### src/rtl/universal_register.sv
// Purpose : WIDTH-bit universal register: hold, load, shift, rotate, inc, dec.
// Latency : one CLK edge from inputs to Q/CO/ZERO; every output is registered.
// Backpressure: none; each edge with EN=1 performs exactly one operation.
//
// Ports:
//   CLK   - clock, all state updates on rising edge
//   RST_N - synchronous active-low reset (Q=RESET_VALUE, CO=0)
//   EN    - operation enable; when low, all outputs hold
//   MODE  - 000 hold, 001 load, 010 shl, 011 shr, 100 rol, 101 ror, 110 inc, 111 dec
//   D     - parallel load data
//   SIN   - serial input for shift modes (ignored by rotates)
//   Q     - registered value
//   CO    - registered carry / borrow / shift-out
//   ZERO  - registered (Q == 0)
module universal_register #(
  parameter int unsigned           WIDTH       = 8,
  parameter logic [WIDTH-1:0]      RESET_VALUE = '0
) (
  input  logic             CLK,
  input  logic             RST_N,
  input  logic             EN,
  input  logic [2:0]       MODE,
  input  logic [WIDTH-1:0] D,
  input  logic             SIN,
  output logic [WIDTH-1:0] Q,
  output logic             CO,
  output logic             ZERO
);

  localparam logic [2:0] MODE_HOLD = 3'b000;
  localparam logic [2:0] MODE_LOAD = 3'b001;
  localparam logic [2:0] MODE_SHL  = 3'b010;
  localparam logic [2:0] MODE_SHR  = 3'b011;
  localparam logic [2:0] MODE_ROL  = 3'b100;
  localparam logic [2:0] MODE_ROR  = 3'b101;
  localparam logic [2:0] MODE_INC  = 3'b110;
  localparam logic [2:0] MODE_DEC  = 3'b111;

  localparam logic [WIDTH-1:0] ALL_ONES = '1;
  localparam logic [WIDTH-1:0] ONE      = WIDTH'(1);

  logic [WIDTH-1:0] q_next;
  logic             co_next;

  // Next-state for an enabled operation; reset and EN gating live in the flop.
  always_comb begin
    q_next  = Q;
    co_next = CO;
    case (MODE)
      MODE_HOLD: begin
        q_next  = Q;
        co_next = CO;
      end
      MODE_LOAD: begin
        q_next  = D;
        co_next = 1'b0;
      end
      MODE_SHL: begin
        q_next  = {Q[WIDTH-2:0], SIN};
        co_next = Q[WIDTH-1];
      end
      MODE_SHR: begin
        q_next  = {SIN, Q[WIDTH-1:1]};
        co_next = Q[0];
      end
      MODE_ROL: begin
        q_next  = {Q[WIDTH-2:0], Q[WIDTH-1]};
        co_next = Q[WIDTH-1];
      end
      MODE_ROR: begin
        q_next  = {Q[0], Q[WIDTH-1:1]};
        co_next = Q[0];
      end
      MODE_INC: begin
        q_next  = Q + ONE;
        co_next = (Q == ALL_ONES);
      end
      MODE_DEC: begin
        q_next  = Q - ONE;
        co_next = (Q == '0);
      end
      default: begin
        q_next  = Q;
        co_next = CO;
      end
    endcase
  end

  // ZERO is computed from the value being written so it tracks Q with no lag.
  always_ff @(posedge CLK) begin
    if (!RST_N) begin
      Q    <= RESET_VALUE;
      CO   <= 1'b0;
      ZERO <= (RESET_VALUE == '0);
    end else if (EN) begin
      Q    <= q_next;
      CO   <= co_next;
      ZERO <= (q_next == '0);
    end
  end

endmodule

### config.mk
export PLATFORM = asap7
export DESIGN_NAME = universal_register
export DESIGN_NICKNAME = d
export VERILOG_FILES = /design/src/rtl/universal_register.sv
export SDC_FILE = /design/constraint.sdc
export NUM_CORES = 1
export LEC_CHECK = 0
export BUFFER_PORTS_ARGS = -buffer_cell BUFx2_ASAP7_75t_R
export CAP_MARGIN = 20
export CELL_PAD_IN_SITES_DETAIL_PLACEMENT = 1
export CELL_PAD_IN_SITES_GLOBAL_PLACEMENT = 2
export CORE_MARGIN = 2.5
export CORE_UTILIZATION = 30
export CORNER = BC
export CTS_BUF_LIST = BUFx2_ASAP7_75t_R BUFx4_ASAP7_75t_R BUFx8_ASAP7_75t_R
export DETAILED_ROUTE_END_ITERATION = 16
export PLACE_DENSITY = 0.77
export SLEW_MARGIN = 30
export SYNTH_ARGS = -nofsm -noshare
export SYNTH_HDL_FRONTEND = slang
export SYNTH_SLANG_ARGS = --single-unit
### constraint.sdc
# times in ps, capacitances in fF
create_clock -name CLK -period 230 [get_ports CLK]
set_clock_uncertainty 5 [all_clocks]
set_input_delay 23 -clock CLK [delete_from_list [all_inputs] [get_ports CLK]]
set_output_delay 23 -clock CLK [all_outputs]
set_load 2 [all_outputs]
## Word-level counts from Yosys, hierarchy flattened

Index checks and enable logic that the tools add are counted.

- $add $sub $neg: 2
- Equal/unequal tests: 8
- Mux-type cells: 2
- Bitwise logic cells: 1
- Reduce and logical (&&, ||, !) cells: 6

Operators with widths:

| operator | number |
|---|---|
| 8-bit case mux with 8 select lines | 1 |
| 8-bit zero test | 2 |
| 3-bit equality test (second input constant) | 4 |
| 8-bit by 1-bit adder with 8-bit output (second input constant) | 1 |
| 8-bit equality test (second input constant) | 1 |
| 8-bit by 1-bit subtractor with 8-bit output (second input constant) | 1 |
| 3-bit by 2-bit equality test with 1-bit output (second input constant) | 2 |
| 1-bit case mux with 5 select lines | 1 |
| 2-bit OR reduction | 2 |
| 3-bit by 1-bit equality test with 1-bit output (second input constant) | 1 |
| 3-bit zero test | 1 |
| 2-bit AND reduction | 1 |
| 1-bit NOT | 1 |

- Bits in registers: 10
- Input bits: 15
- Output and inout bits: 10
- Logic and storage cells: 22

## Depth between registers and ports, before layout

Gate-level depths: netlist of run 1.

- Depth in word-level cells: 3
- Depth in mapped cells: 12
- Gate-level depth less buffers: 10

## Worst setup path before layout of run 1

Ideal clock, no wire load.

- Path type: input -> register
- Start point: input port MODE[2]
- End point: register ZERO
- Library setup time: 15.1 ps
- Data arrival time: 238.5 ps
- Data required time: 209.9 ps
- Slack: -28.6 ps
- Stages: 11
- Path buffers: 2
- Cells stage by stage: BUFx6f > AND3x1 > BUFx6f > INVx8 > FAx1 > AO21x1 > OR4x1 > OAI21x1 > AND5x1 > AND4x1 > AO21x1

- Word-level cells in the longest chain between the ends: 3
- Elaborated cells between the ends (all ways): 10
- Those cells by class: eq/ne (7); mux (1); reduce/logical (2)

RTL lines:

| what | RTL line | source |
|---|---|---|
| start: declaration | 22 | `input logic [2:0] MODE,` |
| 3-bit equality test (tied with other cells) | 49 | `case (MODE)` |
| 8-bit case mux with 8 select lines * | 49 |  |
| 8-bit zero test * | 98 | `ZERO <= (q_next == '0);` |
| end signal: assignment | 94 | `ZERO <= (RESET_VALUE == '0);` |
| end signal: assignment | 98 |  |
| end: declaration | 27 | `output logic ZERO` |

Every way passes the cells marked *; elsewhere a longest branch is shown, timed or not.
A chain may end at the register's enable or synchronous reset.

## Final worst setup path of run 1

- Start point: register Q[1]
- End point: register ZERO

- Word-level cells in the longest chain between the ends: 3
- Elaborated cells between the ends (all ways): 4
- Those cells by class: add/sub (2); mux (1); reduce/logical (1)

RTL lines:

| what | RTL line | source |
|---|---|---|
| start: declaration | 25 | `output logic [WIDTH-1:0] Q,` |
| start signal: assignment | 96 | `Q <= q_next;` |
| 8-bit by 1-bit subtractor with 8-bit output / 8-bit by 1-bit adder with 8-bit output (equally long branches) | 79, 75 |  |
| 8-bit case mux with 8 select lines * | 49 |  |
| 8-bit zero test * | 98 |  |

Marked as above.

==> metrics.txt, run 1 <==
status=complete, no violations; Via density=6.55; Levels on crit path=7; Yosys cell types=32; core area=62.6 um2; post-synth top area share=15.1%; CP Class=flip-flop to flip-flop; Detailed Place HPWL=470 um; reg2reg path depth=7; clock root buffer=BUFx2; via count=1787; Worst VDD drop=1.67 mV; Clock Pin Slew Worst Setup and Hold Paths=17 ps; first-pass GRT wire length=887 um; fin worst setup slack=7.85 ps; post-CTS setup buffer count=0; placed cells=269; Pre-antenna DRT Iters=4; Initial Util=30.9%; Slew Limit Fails=0; syn_area_per_cell=0.109 um2; Final setup violation count=0; Most common cell on crit path=AO21x1; Area Overhead vs Synth=23.5%; post-synth top area cell=DFFHQNx1; CTS Buf Count=3; CTS tree=built; gr usage total=4.08%; PwrDens=12100 nW/um2; Seq cells post-synth=10; Synth Instances=178; hold buffers post-CTS=0; final period utilization=96.6%; crit end category=flip-flop; chip height=13.0 um; Die Wd=13.0 um; Nets=232; CP max stage cell=DFFHQNx1; Routed Antenna Nets=0; CP Buf/Inv Count=0; Req. time, crit path=250 ps; Clock Latency Late Sink=30 ps; Place WS=-24.3 ps; global route overflow=0; syn nets=194; vias in the first global route=1710; crit-path leading delay family=simple AND/OR/NAND/NOR gates; min cycle time layout=222 ps; Synth top cells by count=22 x AO21x1, 22 x INVx1; ys async rst share=0%; Clock Path Buffers=2; Worst Max-Slew Pin Slew=46.5 ps; CTS resizes=0; Post-Syn Area=19.3 um2; Ant. Diodes=0; Critical Path Max Stage Delay=46 ps; CP Cell Sequence=FAx1 -> AO21x1 -> OR4x1 -> OR3x1 -> AOI22x1 -> AND4x1 -> AO21x1; Setup crit start kind=flip-flop; worst hold path class=primary input to flip-flop; setup TNS=0 ps; DIE AREA=170 um2; worst rel slew slack=85.5%; CP Max Fanout=3; Main synth FF type=DFFHQNx1; share of cells above drive strength 1=45.6%; routability cong.=0.533; Finished Cell Area=23.9 um2; Top Ports=25; largest net degree at the start of global routing=22; Synth Warn #=1; CP Data Arrival Time=242 ps; CTS H-Tree Depth=1; Area after DPL=23.5 um2; clock sinks=10; Hold Vio Cnt, Final=0; non-filler cells in the finished layout=273; Pleak=15.4 nW; largest cells by area after synthesis=DFFHQNx1 15%, AO21x1 9.9%, XNOR2x2 6.6%, OA211x2 6.0%, OA21x2 5.3%; final WL=564 um; hold path depth=3; Max-cap violations=0; Row Count=29; drt wl/cell=2.07 um; Seq/Total Area, Yosys=15.1%; RSZ-0062 raised after global routing=false; input/output buffers=24; DRC viols=0; achievable clock frequency=4.50 GHz; DR iter-0 viols=51
## cell type report
| cell class | instances | area, um2 |
|---|---|---|
| Clock buffer | 4 | 0.394 |
| Fill cell | 441 | 38.7 |
| Inverter | 24 | 1.17 |
| Multi-Input combinational cell | 131 | 14.1 |
| Sequential cell | 10 | 2.92 |
| Tap cell | 58 | 1.69 |
| Timing Repair Buffer | 46 | 3.67 |
## stage by stage
| stage | utilization (%) | power (mW) | hold WS [ps] |
|---|---|---|---|
| final | 38.2 | 0.288 | 8.23 |
| after global routing | 38.2 | 0.298 | 9.60 |
| after CTS | 38.2 | 0.289 | 8.35 |
| after detailed placement | 37.6 | 0.227 | 43.3 |
| after global placement | 37.6 | 0.227 | 43.1 |
| after floorplan | - | 0.196 | 37.5 |
## metal layers
metal	global-route usage [%]	up-vias	wire, um
M1	-	703	-
M2	9.65	990	245
M3	7.76	82	251
M4	1.12	12	52
M5	1.19	0	14
M6	0	0	0
M7	0	-	0
## cell families after synthesis
logic type,after synthesis,synth area share (%)
simple gates,54,25.5
compound gates,64,36.2
fa+ha+maj,2,1.73
buf+inv,37,12.3
flops,10,15.1
xor+xnor,11,9.19
## state kept, by name, indices dropped and copies added, names as in the netlist
name,flops
ZERO,1
Q,8
CO,1
## cell usage in the layout (no fill, tap or decap), types with 2 or more instances in the layout
master    netlist  routed
AO21x1         22      22
XNOR2x2         8       8
AOI22x1         3       3
OR4x1           3       3
AND2x2         10      10
BUFx3           0      22
BUFx2           9      27
AND4x1          5       5
OR5x1           2       2
OA211x2        10      10
NOR2x1          5       5
OAI21x1         7       7
AO32x1          4       4
NAND2x1         8       8
AND3x1          8       8
AOI211x1        2       2
OA21x2         10      10
OR2x2           5       5
INVx1          22      22
OR3x1           7       7
AO221x1         4       4
DFFHQNx1       10      10
XOR2x2          2       2
## worst paths after layout
path,end,slack [ps],from
hold / removal,Q[0],8,RST_N
setup / recovery,ZERO,8,Q[1]
hold reg to reg,ZERO,45,ZERO
setup reg to reg,ZERO,8,Q[1]
## where the power goes
group          leakage [nW]  total, mW  switching (mW)  internal (mW)
registers              1.59     0.0780         0.00584         0.0722
logic                  13.5      0.147          0.0704         0.0761
clock network         0.283     0.0635          0.0266         0.0369
total                  15.4      0.288           0.103          0.185
## tightest hold or removal path, stage by stage
cell     delay [ps]
BUFx2            19
OAI21x1           7
NOR2x1            6
(Power assumes the default switching activity.)
==> run 2, diff against run 1 <==
--- a/config.mk
+++ b/config.mk
@@ -5,6 +5,7 @@
 export SDC_FILE = /design/constraint.sdc
 export NUM_CORES = 1
 export LEC_CHECK = 0
+export ABC_AREA = 1
 export BUFFER_PORTS_ARGS = -buffer_cell BUFx2_ASAP7_75t_R
 export CAP_MARGIN = 20
 export CELL_PAD_IN_SITES_DETAIL_PLACEMENT = 1
@@ -14,7 +15,8 @@
 export CORNER = BC
 export CTS_BUF_LIST = BUFx2_ASAP7_75t_R BUFx4_ASAP7_75t_R BUFx8_ASAP7_75t_R
 export DETAILED_ROUTE_END_ITERATION = 16
-export PLACE_DENSITY = 0.77
+export PLACE_DENSITY = 0.75
+export SKIP_LAST_GASP = 1
 export SLEW_MARGIN = 30
 export SYNTH_ARGS = -nofsm -noshare
 export SYNTH_HDL_FRONTEND = slang
==> run 2 against run 1 <==
Against the previous run:
- worst hold slack better by 1.4 ps
- combinational power is 7% lower
- cell count is 4.0% higher
- area after synthesis is 12% higher
- non-clock buffer count is 7 lower
- power is 11% lower
- critical path type unchanged
- sequential share of layout area is 0.78 points lower
- clock power is 37% lower
- cell area is 6.8% higher
- count of clock-buffer cells in the layout is 1 lower
- synthesized cell count is 7.9% higher
- global-route usage is 0.24 points lower
- critical endpoint is now Q[5]
==> metrics.txt, run 2 <==
status=complete, no violations; share of cells above drive strength 1=29.9% (-16 points); WHS=9.59 ps (+1.36 ps); crit-path leading delay family=simple AND/OR/NAND/NOR gates; Place WS=9.66 ps (+34.0 ps); vias in the first global route=1749 (+2.3%); fin worst setup slack=11.3 ps (+3.47 ps); Worst VDD drop=1.76 mV (+5.7%); DRC viols=0 (unchanged); CP Max Fanout=8 (+5); largest family of logic cells by synthesized area=simple AND/OR/NAND/NOR gates; Post-Syn Area=21.6 um2 (+12%); via count=1685 (-5.7%); Clock Latency Late Sink=29 ps (about the same); Pre-antenna DRT Iters=4 (unchanged); Synth Instances=192 (+7.9%); Slew Limit Fails=0 (unchanged); worst rel slew slack=79.5% (-6.0 points); biggest regs=Q: 8 flops, CO: 1 flops, ZERO: 1 flops; Seq/Total Area, Yosys=13.5% (-1.6 points); gr usage total=3.84% (-0.24 points); Max-cap violations=0 (unchanged); Top Ports=25 (unchanged); non-filler cells in the finished layout=284 (+4.0%); Die Wd=13.5 um (+3.5%); CP Cell Sequence=NOR2x1 -> NAND2x1 -> NAND2x1 -> NAND2x1 -> NOR2x1 -> AOI21x1 -> NAND2x1 -> AOI21x1 -> OAI21x1 -> OA21x2 -> NOR2x2; most common cell after layout, fill and taps aside=BUFx2; Initial Util=31.7% (+0.75 points); max reg flops=8 (unchanged); min cycle time layout=219 ps (-3.47 ps); Clock Path Buffers=2 (unchanged); Critical Path Max Stage Delay=63 ps (+17 ps); Req. time, crit path=246 ps (-4 ps); Area after DPL=25.3 um2 (+7.7%); largest net degree at the start of global routing=13 (-41%); first-pass GRT wire length=895 um (+0.90%); post-CTS setup buffer count=0 (unchanged); Yosys cell types=31 (-3.1%); input/output buffers=24 (unchanged); post-synth top area share=13.5% (-1.6 points); final WL=558 um (-1.1%); CP max stage cell=DFFHQNx1; Main synth FF type=DFFHQNx1; Worst Max-Slew Pin Slew=65.6 ps (+19.1 ps); RSZ-0062 raised after global routing=false; Setup crit start kind=flip-flop; Detailed Place HPWL=483 um (+2.8%); placed cells=281 (+4.5%); setup TNS=0 ps (unchanged); CTS tree=built; Synth Warn #=1 (unchanged); Most common cell on crit path=NAND2x1; syn_area_per_cell=0.113 um2 (+3.5%); PwrDens=10000 nW/um2 (-17%); post-synth top area cell=DFFHQNx1; worst hold path class=primary input to flip-flop; Area Overhead vs Synth=18.1%; hold buffers post-CTS=0 (unchanged); area share of xor/xnor cells in the synthesized design=4.59% (-4.6 points); Clock Pin Slew Worst Setup and Hold Paths=14 ps (-3 ps); chip height=13.5 um (+3.5%); Finished Cell Area=25.5 um2 (+6.8%); Nets=242 (+4.3%); CP Buf/Inv Count=0 (unchanged); DIE AREA=182 um2 (+7.1%); Most flops, register=Q; Adder-Cell Fraction of Synth Area=0.945% (-0.79 points); clock sinks=10 (unchanged); drt wl/cell=1.96 um (-4.9%); clock root buffer=BUFx2; Simple-Gate Fraction of Synth Area=34.7% (+9.2 points); Hold Vio Cnt, Final=0 (unchanged); Pleak=15.0 nW (-2.7%); Synth top cells by count=24 x INVx1, 24 x NAND2x1, 23 x OAI21x1; syn nets=208 (+7.2%); total power=0.256 mW (-11%); core area=68.2 um2 (+9.0%); Final setup violation count=0 (unchanged); Ant. Diodes=0 (unchanged); Via density=5.93 (-9.4%); FILL cells=467 (+5.9%); crit end category=flip-flop; Seq cells post-synth=10 (unchanged); ys async rst share=0% (unchanged); global route overflow=0 (unchanged); largest cells by area after synthesis=DFFHQNx1 13%, OAI21x1 12%, NAND2x1 9.7%, AOI21x1 8.6%, NOR2x1 7.7%; CTS resizes=0 (unchanged); DR iter-0 viols=41 (-20%); Row Count=30 (+3.4%); CTS H-Tree Depth=1 (unchanged); final core utilization=37.4% (-0.77 points); CTS Buf Count=3 (unchanged); CP Class=flip-flop to flip-flop; routability cong.=0.530 (-0.62%); compound-gate portion of the synthesized area=34.4% (-1.8 points); achievable clock frequency=4.57 GHz (+1.6%); most frequent cells in the layout=27 x BUFx2, 24 x INVx1, 24 x NAND2x1, 23 x OAI21x1, 19 x NOR2x1; Routed Antenna Nets=0 (unchanged); CP Data Arrival Time=235 ps (-7 ps); final period utilization=95.1% (-1.5 points)
[run 2: changes by cell type after synthesis, moves of 5 or more]
cell,delta
NOR2x1,+14
INVx2,+5
AND2x2,-7
AOI21x1,+15
OA211x2,-9
BUFx2,-7
AO21x1,-15
OR2x2,-5
NAND3x1,+7
OAI21x1,+16
OR3x1,-6
NAND2x1,+16
XNOR2x2,-8
[run 2: area by class of cell]
cell class / count / area (um2) / share of cell area (%)
clock buffers: 3 / 0.219 / 0.857
inverters: 30 / 1.40 / 5.48
multi-input cells: 142 / 16.1 / 63.2
flip-flops and latches: 10 / 2.92 / 11.4
well taps: 60 / 1.75 / 6.85
repair buffers: 39 / 3.12 / 12.2
[run 2: kinds of logic after synthesis]
family          Yosys count
simple gates             73
buf+inv                  40
xor+xnor                  6
flops                    10
fa+ha+maj                 1
compound gates           62
[run 2: power by group]
part           switching [mW]  internal [mW]  leakage [nW]
logic                  0.0819         0.0538          13.3
clock network          0.0222         0.0176         0.130
registers             0.00827         0.0722          1.60
total                   0.112          0.144          15.0
[run 2: final timing paths]
kind                            start  depth (start not counted)  endpoint  slack [ps]
worst min-delay path            RST_N                          3      ZERO          10
worst max register to register   Q[2]                         11      Q[5]          11
worst max-delay path             Q[2]                         11      Q[5]          11
worst min register to register   ZERO                          2      ZERO          43
[run 2: layer usage]
layer	routed length [um]	global-route usage, %
M2	225	8.10
M3	270	7.88
M4	50	1.77
M6	0	0
M5	11	0.780
M7	0	0
[run 2: tightest hold or removal path, cell delays in order]
cell     delay [ps]
BUFx2            13
OA21x2           14
OAI21x1           5
